## config.mk

```make
export PLATFORM = asap7
export DESIGN_NAME = trace_capture
export DESIGN_NICKNAME = d
export VERILOG_FILES = /design/src/rtl/trace_capture.sv
export SDC_FILE = /design/constraint.sdc
export NUM_CORES = 1
export LEC_CHECK = 0
export BUFFER_PORTS_ARGS = -buffer_cell BUFx2_ASAP7_75t_R
export CAP_MARGIN = 20
export CELL_PAD_IN_SITES_DETAIL_PLACEMENT = 0
export CELL_PAD_IN_SITES_GLOBAL_PLACEMENT = 1
export CORE_AREA = 2 2 14.6 9.8
export CORNER = BC
export DETAILED_ROUTE_END_ITERATION = 8
export DIE_AREA = 0 0 16.6 11.8
export GPL_TIMING_DRIVEN = 1
export HOLD_SLACK_MARGIN = 3.0
export PLACE_DENSITY = 0.91
export SLEW_MARGIN = 20
export SYNTH_ARGS = -nofsm -noshare
export SYNTH_HDL_FRONTEND = slang
export SYNTH_SLANG_ARGS = --single-unit
```

## constraint.sdc

```tcl
# times in ps, capacitances in fF
create_clock -name clk -period 330 [get_ports clk]
set_input_delay 16.5 -clock clk [delete_from_list [all_inputs] [get_ports clk]]
set_output_delay 16.5 -clock clk [all_outputs]
set_load 0.5 [all_outputs]
```

## src/rtl/trace_capture.sv

```systemverilog
`default_nettype none
// ----------------------------------------------------------------------------
// trace_capture: records the {d,en,q} probe triple for DEPTH edges, then replays it on a valid/ready stream
// Rev 1.0
// ----------------------------------------------------------------------------
module trace_capture #(
  parameter int DEPTH  = 17,
  parameter int ADDR_W = 5
) (
  input  logic              clk,
  input  logic              rst_n,
  input  logic              start,
  input  logic              d,
  input  logic              en,
  input  logic              q,
  output logic              capturing,
  output logic              full,
  output logic [ADDR_W-1:0] count,
  output logic              rd_valid,
  input  logic              rd_ready,
  output logic [2:0]        rd_data,
  output logic              rd_last
);

  localparam logic [1:0] S_IDLE    = 2'd0;
  localparam logic [1:0] S_CAPTURE = 2'd1;
  localparam logic [1:0] S_DUMP    = 2'd2;
  localparam logic [1:0] S_DONE    = 2'd3;

  localparam logic [ADDR_W-1:0] C_LAST = ADDR_W'(DEPTH - 1);

  logic [1:0]        r_state;
  logic [1:0]        w_state_nxt;
  logic [ADDR_W-1:0] r_count;
  logic [ADDR_W-1:0] r_rd_ptr;
  logic              r_full;
  logic [2:0]        r_mem [0:DEPTH-1];

  logic w_wr_last;
  logic w_rd_at_last;
  logic w_xfer;

  assign w_wr_last    = (r_count == C_LAST);
  assign w_rd_at_last = (r_rd_ptr == C_LAST);
  assign w_xfer       = (r_state == S_DUMP) && rd_ready;

  always_ff @(posedge clk) begin
    if (!rst_n) begin
      r_state <= S_IDLE;
    end else begin
      r_state <= w_state_nxt;
    end
  end

  always_comb begin
    w_state_nxt = r_state;
    case (r_state)
      S_IDLE:    if (start) w_state_nxt = S_CAPTURE;
      S_CAPTURE: if (w_wr_last) w_state_nxt = S_DUMP;
      S_DUMP:    if (w_xfer && w_rd_at_last) w_state_nxt = S_DONE;
      S_DONE:    if (start) w_state_nxt = S_CAPTURE;
      default:   w_state_nxt = S_IDLE;
    endcase
  end

  always_comb begin
    capturing = (r_state == S_CAPTURE);
    rd_valid  = (r_state == S_DUMP);
    rd_last   = (r_state == S_DUMP) && w_rd_at_last;
    rd_data   = (r_state == S_DUMP) ? r_mem[r_rd_ptr] : 3'b000;
    full      = r_full;
    count     = r_count;
  end

  // The write index doubles as the entry count; it reaches DEPTH only on the final capture edge.
  always_ff @(posedge clk) begin
    if (!rst_n) begin
      r_count  <= '0;
      r_rd_ptr <= '0;
      r_full   <= 1'b0;
    end else begin
      case (r_state)
        S_IDLE, S_DONE: begin
          if (start) begin
            r_count <= '0;
            r_full  <= 1'b0;
          end
        end
        S_CAPTURE: begin
          r_count <= r_count + 1'b1;
          if (w_wr_last) begin
            r_full   <= 1'b1;
            r_rd_ptr <= '0;
          end
        end
        S_DUMP: begin
          if (w_xfer && !w_rd_at_last) begin
            r_rd_ptr <= r_rd_ptr + 1'b1;
          end
        end
        default: ;
      endcase
    end
  end

  always_ff @(posedge clk) begin
    if (r_state == S_CAPTURE) begin
      r_mem[r_count] <= {d, en, q};
    end
  end

endmodule
`default_nettype wire
```

# Word level (Yosys, flattened, before mapping)
# Memory sizes are Yosys's and may differ from the RTL's. A register that Yosys moved wholly into a read port is not among the register bits.
# Cells that the tools add are included.
[totals]
ff_bits = 13
ramBits = 51
input_bits = 7
mem_count = 1
[memory_table]
columns = ["name", "depth", "width", "rd", "rd_clocked_by_memory_dff", "wr", "line", "text"]
rows = [
  ["r_mem", 17, 3, 1, 1, 1, "37", "logic [2:0] r_mem [0:DEPTH-1];"],
]
[classes]
addsub = 2
n_eq_ne = 9
n_mux = 17
n_reduce_logical = 13
[ops]
columns = ["operator", "count"]
rows = [
  ["two-way mux 5 bit", 5],
  ["case mux 5 bit (2 select lines)", 2],
  ["adder 5 x 1 -> 5 bit (second input constant)", 2],
  ["equality test 5 bit (second input constant)", 2],
  ["AND reduction 3 bit", 3],
  ["inequality test 2 x 1 -> 1 bit (second input constant)", 4],
  ["two-way mux 2 bit", 3],
  ["case mux 2 bit (3 select lines)", 1],
  ["equality test 2 bit (second input constant)", 2],
  ["logical AND 1 bit", 4],
  ["two-way mux 1 bit", 4],
  ["nonzero test 2 bit", 2],
  ["two-way mux 3 bit", 1],
  ["equality test 2 x 1 -> 1 bit (second input constant)", 1],
  ["zero test 2 bit", 1],
  ["case mux 1 bit (2 select lines)", 1],
  ["AND reduction 2 bit", 1],
  ["OR reduction 2 bit", 1],
  ["zero test 1 bit", 1],
]

# Depth between registers and ports, before layout
# Gate-level depths: netlist of the first run.
[logic_depth]
ltp_word = 7
depth_mapped = 8
ltp_nobuf = 6

# Worst setup path after synthesis of the first run
# Ideal clock, no wire load.
[synth_timing]
path_type = "register -> output"
start = "register (tool-made name)"
end = "output rd_data[1]"
t_arrival_ps = 158.9
setup_slack_ps = 154.6
path_stages_with_launch = 8
cell_sequence = "DFFHQNx1 > BUFx6f > INVx4 > BUFx12f > NAND2x1 > AO33x2 > OR4x1 > OA211x2"
[synth_rtl]
columns = ["item", "line", "text"]
rows = [
  ["end, declared", "21", "output logic [2:0] rd_data,"],
]

==> impl_metrics.tcl, run 1 <==
set metrics [dict create \
    postSynthAreaPerCell_sq_um 0.1273 \
    synthArstFlopShare_pct 0 \
    holdWs_ps 4.611 \
    power_density_nw_per_um2 13640 \
    grt_overflow 0 \
    floorplan.die_area_sq_um 195.9 \
    finalNetCount 399 \
    p_int_uw 536.1 \
    ys_seq_area_share_pct 41.93 \
    cts_made_buffers 9 \
    fin_crit_ps 267.8 \
    power_frac_seq_pct 51.1 \
    yosysWarnings 1 \
    clkLatencyLatePin_ps 47 \
    status "complete, no violations" \
    clkPwrFrac_pct 39.1 \
    routedWlPerCell_um 2.188 \
    die_width_um 16.60 \
    initial_core_util_pct 50.66 \
    synth_top_area_share_pct 41.93 \
    synth_ff_type "DFFHQNx1" \
    dieHeight_um 11.80 \
    rsz0062_at_grt "false" \
    wl_um 989 \
    globalRoutem4Util_pct 2.868 \
    tightest_slew_ps 77.08 \
    synth_cell_type_count 33 \
    cp_top_family "compound AO/OA/AOI/OAI gates" \
    fin_crit_sh_pct 81.16 \
    fin_tns_setup_ps 0 \
    cpPeakStageDelay_ps 47 \
    synth.top_cells.by_count "DFFHQNx1, NAND2x1, INVx1, AO21x1, OA21x2" \
    postPlaceCellArea_sq_um 49.21 \
    drt_iter0_drc 134 \
    grt_pass1_vias 2913 \
    fin_area_sq_um 51.53 \
    layout-drive-gt1-share_pct 31.31 \
    layout.cells.non_filler 452 \
    crit_fanout 34 \
    finalHoldViolations 0 \
    synth_area_leader_cell "DFFHQNx1" \
    grt_max_degree 35 \
    place_congestion 0.5827 \
    slowest_stage "DFFHQNx1" \
    io_pins 19 \
    cts_resized 0 \
    use_m3_pct 9.186 \
    synth_nets 384 \
    combPwrFrac_pct 9.9 \
    critPathArrivalTime_ps 251 \
    cts_tree "built" \
    irDropWorstVdd_mv 4.570 \
    leakage_nw 34.27 \
    postRouteAntennaNets 0 \
    ys_seq_elements 69 \
    clkSinkCount 69 \
    cap_violations 0 \
    path_buf_inv 2 \
    wirelength_m2_um 458 \
    firstDrtPassIters 3 \
    vias 3439 \
    synthCells 377 \
    placed_cells 434 \
    syn_to_final_growth_pct 7.383 \
    antenna_cells 0 \
    slew_violations 0 \
    required_ps 314 \
    start_kind "register" \
    relSlewSlack_pct 75.91 \
    synth.most_common_cell "DFFHQNx1" \
    place_ws_ps 116.2 \
    drc 0 \
    m4_length_um 143 \
    top_usage_layer "M2" \
    path_cells "BUFx3, NAND2x1, AO33x2, OR4x1, OA211x2, BUFx2" \
    wl_m3_um 373 \
    clkTransAtPathRegs_ps 18 \
    p_sw_uw 166.9 \
    synthTopCellsByArea "DFFHQNx1, NAND2x1, OA21x2" \
    synth_area_sq_um 47.98 \
    htree_num_levels 3 \
    fillers 482 \
    setup_slack_ps 62.18 \
    swShare_pct 23.74 \
    root_buffer "BUFx4" \
    setup_viol 0 \
    critPathKind "register to output port" \
    coreArea_sq_um 94.71 \
    hold_class "input port to register" \
    finClkSkew_ps 2.661 \
    endpoint_kind "output port" \
    vias_per_cell 7.608 \
    port_buffers 18 \
    dpl.hpwl_um 731.2 \
    fmax_mhz 3734 \
    fp-row-count 28 \
    clk_path_buf_depth 2 \
    grt_pass1_wl_mm 1.542 \
    grt_usage_pct 6.197 \
    m2_usage_pct 17.09 \
]
[area by class of cell]
class | count | area (sq um) | share of cell area [%]
clock buffer | 12 | 1.823 | 3.537
clock inverter | 3 | 0.2770 | 0.5376
inverter | 41 | 1.954 | 3.792
multi-input combinational | 249 | 24.10 | 46.77
sequential | 69 | 20.12 | 39.05
tap | 56 | 1.633 | 3.169
timing repair buffer | 22 | 1.618 | 3.141
[power groups by stage]
stage	Clock (mW)	Combinational, mW	Sequential [mW]
floorplan	0	0.0620	0.368
finish	0.275	0.0693	0.359
global placement	0	0.0671	0.371
detailed placement	0	0.0679	0.371
global route	0.284	0.0725	0.360
CTS	0.275	0.0691	0.359
[per-layer routing]
layer / up-vias / part of all wire (%)
M7: - / 0
M6: 0 / 0
M5: 0 / 1.3
M4: 17 / 14
M3: 248 / 38
M2: 1864 / 46
M1: 1310 / -
[state kept, by name (all words and copies together), names as in the netlist, named ones only]
name and count:
r_mem 51, count 5, r_rd_ptr 5, r_state 2, full 1
[stage by stage]
| stage | power, mW | utilization [%] |
|---|---|---|
| after CTS | 0.7034 | 54.40 |
| after floorplan | 0.4303 | - |
| after global placement | 0.4381 | 51.96 |
| final | 0.7030 | 54.40 |
| after global routing | 0.7167 | 54.40 |
| after detailed placement | 0.4388 | 51.96 |
[cells by family (layout without fill, tap and decap cells)]
family | after synthesis | after routing | synth area share [%]
buf+inv | 59 | 78 | 7.840
xor+xnor | 3 | 3 | 1.003
simple gates | 144 | 144 | 27.10
flops | 69 | 69 | 41.93
compound gates | 102 | 102 | 22.12
[worst paths after layout]
kind | cells after the start | slack (ps) | startpoint | end
max reg2reg | 5 | 137 | r_state[0] | register
min | 2 | 5 | q | r_mem[12][0]
max | 6 | 62 | register | rd_data[1]
min reg2reg | 2 | 46 | r_mem[2][1] | r_mem[2][1]
[placed cells by master (no fill, tap or decap), types with 6 or more instances in the layout]
cell type  netlist  layout
AND2x2          15      15
AO21x1          34      34
BUFx2           10      21
INVx1           35      35
OA21x2          32      32
OA211x2         23      23
DFFHQNx1        69      69
AND3x1          18      18
NAND2x1         62      62
OR4x1           11      11
OR3x1            6       6
BUFx4            0       9
NOR2x1          21      21
[timing repair]
action                    4_1_cts  5_1_grt
setup buffers                   0        0
hold buffers                    3        0
hold endpoints to repair       10        0
(Power assumes the default switching activity.)
==> run 2, diff against run 1 <==
ABC_AREA = 1   (was unset)
CORE_AREA = 2 2 16.2 10.8   (was 2 2 14.6 9.8)
DIE_AREA = 0 0 18.2 12.8   (was 0 0 16.6 11.8)
PLACE_DENSITY = 0.84   (was 0.91)
clock period = 220 ps   (was 330 ps; I/O delays follow)
==> run 2 against run 1 <==
The flow now finishes with violations (setup timing). Critical path type unchanged. Largest cell class unchanged. Design area grew 11%. Worst setup slack lost 64 ps. Combinational power grew to 4.1 times the previous value. Critical path depth grew 2. Area after synthesis grew 8.2%. Power grew 70%. First-iteration DRC count shrank 64%. Worst hold slack gained 4.3 ps.
==> impl_metrics.tcl, run 2 <==
set metrics [dict create \
    cap_violations 0 \
    reg2reg_depth 7 \
    synth_cell_type_count 23 \
    drt_iter0_drc 48 \
    synthCells 430 \
    ys_seq_elements 69 \
    path_cells "BUFx10, AOI21x1, NAND2x1, NAND2x1, AOI21x1, AOI21x1, AOI21x1, BUFx2" \
    floorplan.die_area_sq_um 233.0 \
    irDropWorstVdd_mv 5.102 \
    syn_to_final_growth_pct 10.47 \
    m4_length_um 88 \
    synth.top_cells.by_count "NAND2x1, DFFHQNx1, INVx1, AO21x1, NOR2x1" \
    synth_area_leader_cell "DFFHQNx1" \
    cpPeakStageDelay_ps 52 \
    vias_per_cell 6.774 \
    fin_crit_ps 222.0 \
    grt_pass1_vias 3267 \
    top_register "r_mem" \
    grt_pass1_wl_mm 1.622 \
    endpoint_kind "output port" \
    p_total_mw 1.194 \
    fp-row-count 32 \
    cts_made_buffers 9 \
    largest_register_ffs 51 \
    slew_violations 0 \
    drc 0 \
    wl_mm 1.018 \
    critPathKind "register to output port" \
    io_pins 19 \
    finalHoldViolations 0 \
    antenna_cells 0 \
    violations "setup timing" \
    wl_m3_um 457 \
    start_kind "register" \
    crit_fanout 11 \
    synth_top_area_share_pct 38.74 \
    layout-drive-gt1-share_pct 19.23 \
    firstDrtPassIters 2 \
    hold_class "input port to register" \
    synth_ff_type "DFFHQNx1" \
    cts_tree "built" \
    relSlewSlack_pct 63.51 \
    clkLatencyLatePin_ps 48 \
    power_density_nw_per_um2 20810 \
    ys_seq_area_share_pct 38.74 \
    required_ps 209 \
    synthArstFlopShare_pct 0 \
    grt_overflow 0 \
    clkSinkCount 69 \
    path_common_cell "AOI21x1" \
    wirelength_m2_um 449 \
    leakage_nw 33.30 \
    finClkSkew_ps 3.779 \
    initial_core_util_pct 42.49 \
    die_width_um 18.20 \
    postPlaceCellArea_sq_um 54.62 \
    slowest_stage "DFFHQNx2" \
    synth_nets 437 \
    grt_usage_pct 5.543 \
    yosysWarnings 1 \
    final_common_cell "NAND2x1" \
    setup_viol 2 \
    rsz0062_at_grt "true" \
    clkTransAtPathRegs_ps 16 \
    routedWlPerCell_um 1.914 \
    dieHeight_um 12.80 \
    vias 3604 \
    synth_area_sq_um 51.93 \
    root_buffer "BUFx4" \
    tightest_slew_ps 116.8 \
    port_buffers 18 \
    worstHoldPathCells 4 \
    dpl.hpwl_um 736.2 \
    place_congestion 0.5498 \
    setup_slack_ps -2.029 \
    fillers 643 \
    htree_num_levels 3 \
    coreArea_sq_um 122.2 \
    fin_crit_sh_pct 100.9 \
    critPathArrivalTime_ps 211 \
    fmax_mhz 4504 \
    final_cell_mix "NAND2x1, DFFHQNx1, INVx1" \
    clk_path_buf_depth 2 \
    status "complete, but fails checks" \
    synth.most_common_cell "NAND2x1" \
    finalNetCount 473 \
    postRouteAntennaNets 0 \
    synthTopCellsByArea "DFFHQNx1, NAND2x1, AO21x1" \
    postSynthAreaPerCell_sq_um 0.1208 \
    fin_area_sq_um 57.37 \
    grt_max_degree 14 \
]
-- run 2: cell types whose count changed in the layout (fill, tap and decap cells not counted), moves of 10 or more --
| cell | change |
|---|---|
| OA211x2 | -23 |
| AO21x1 | +24 |
| OAI21x1 | +11 |
| OR4x1 | -11 |
| AOI21x1 | +29 |
| BUFx2 | +10 |
| OA21x2 | -13 |
| INVx1 | +26 |
| NOR2x1 | +31 |
| NAND2x1 | +10 |
-- run 2: final timing paths --
kind                            slack [ps]        from          end
worst max register to register          24  r_state[0]  r_rd_ptr[1]
worst max-delay path                    -2    register   rd_data[2]
worst min-delay path                     9           q  r_mem[7][0]
worst min register to register          42        full         full
-- run 2: power by group --
part	internal [mW]	switching, mW
Sequential	0.548	0.0241
Clock	0.172	0.164
Combinational	0.119	0.168
-- run 2: cell type report --
type | count | area (sq um) | area share, %
Clock buffer | 12 | 1.502 | 2.618
Sequential cell | 69 | 20.14 | 35.10
Inverter | 66 | 2.989 | 5.210
Tap cell | 64 | 1.866 | 3.253
Clock inverter | 1 | 0.07290 | 0.1271
Multi-Input combinational cell | 283 | 27.75 | 48.36
Timing Repair Buffer | 37 | 3.062 | 5.337
-- run 2: through the flow --
step / TNS (ps) / setup slack, ps / std cells / utilization [%] / hold WS, ps
after global routing: -25.74 / -9.249 / 532 / 46.93 / 8.745
final: -4.056 / -2.029 / 532 / 46.93 / 8.954
after detailed placement: 0 / 23.66 / 507 / 44.68 / 31.80
after CTS: -0.1671 / -0.1671 / 531 / 46.88 / 3.026
after global placement: 0 / 28.44 / 507 / 44.68 / 31.48
after floorplan: 0 / 40.72 / 430 / - / 11.00
-- run 2: kinds of logic (layout without fill, tap and decap cells) --
kind of cell | after synthesis | count (layout) | share of synthesized area [%]
AND/OR/NAND/NOR | 154 | 154 | 27.40
buffers and inverters | 78 | 116 | 7.833
flip-flops | 69 | 69 | 38.74
AO/OA/AOI/OAI | 129 | 129 | 26.02
-- run 2: what timing repair did --
action                                  4_1_cts  5_1_grt
endpoints found under the setup margin        3        3
pin swaps                                     1        0
cloned                                        1        0
setup buffers                                 0        0
hold endpoints to repair                     18        1
resized for setup                            12        0
hold buffers                                 10        1
-- run 2: layer usage --
layer / track usage [%] / share of wire (%) / vias to the layer above
M1: - / - / 1438
M2: 13.52 / 44 / 1970
M3: 9.975 / 45 / 164
M4: 2.255 / 8.6 / 32
M5: 1.310 / 2.3 / 0
M6: 0 / 0 / 0
M7: 0 / 0 / -
-- run 2: worst max-delay path, delay by kind of cell, from the launching register on --
family,cells,cell delay [ps]
AOI/OAI and AO/OA,4,42
and+or+nand+nor,2,23
buffers and inverters,2,39
DFF,1,52
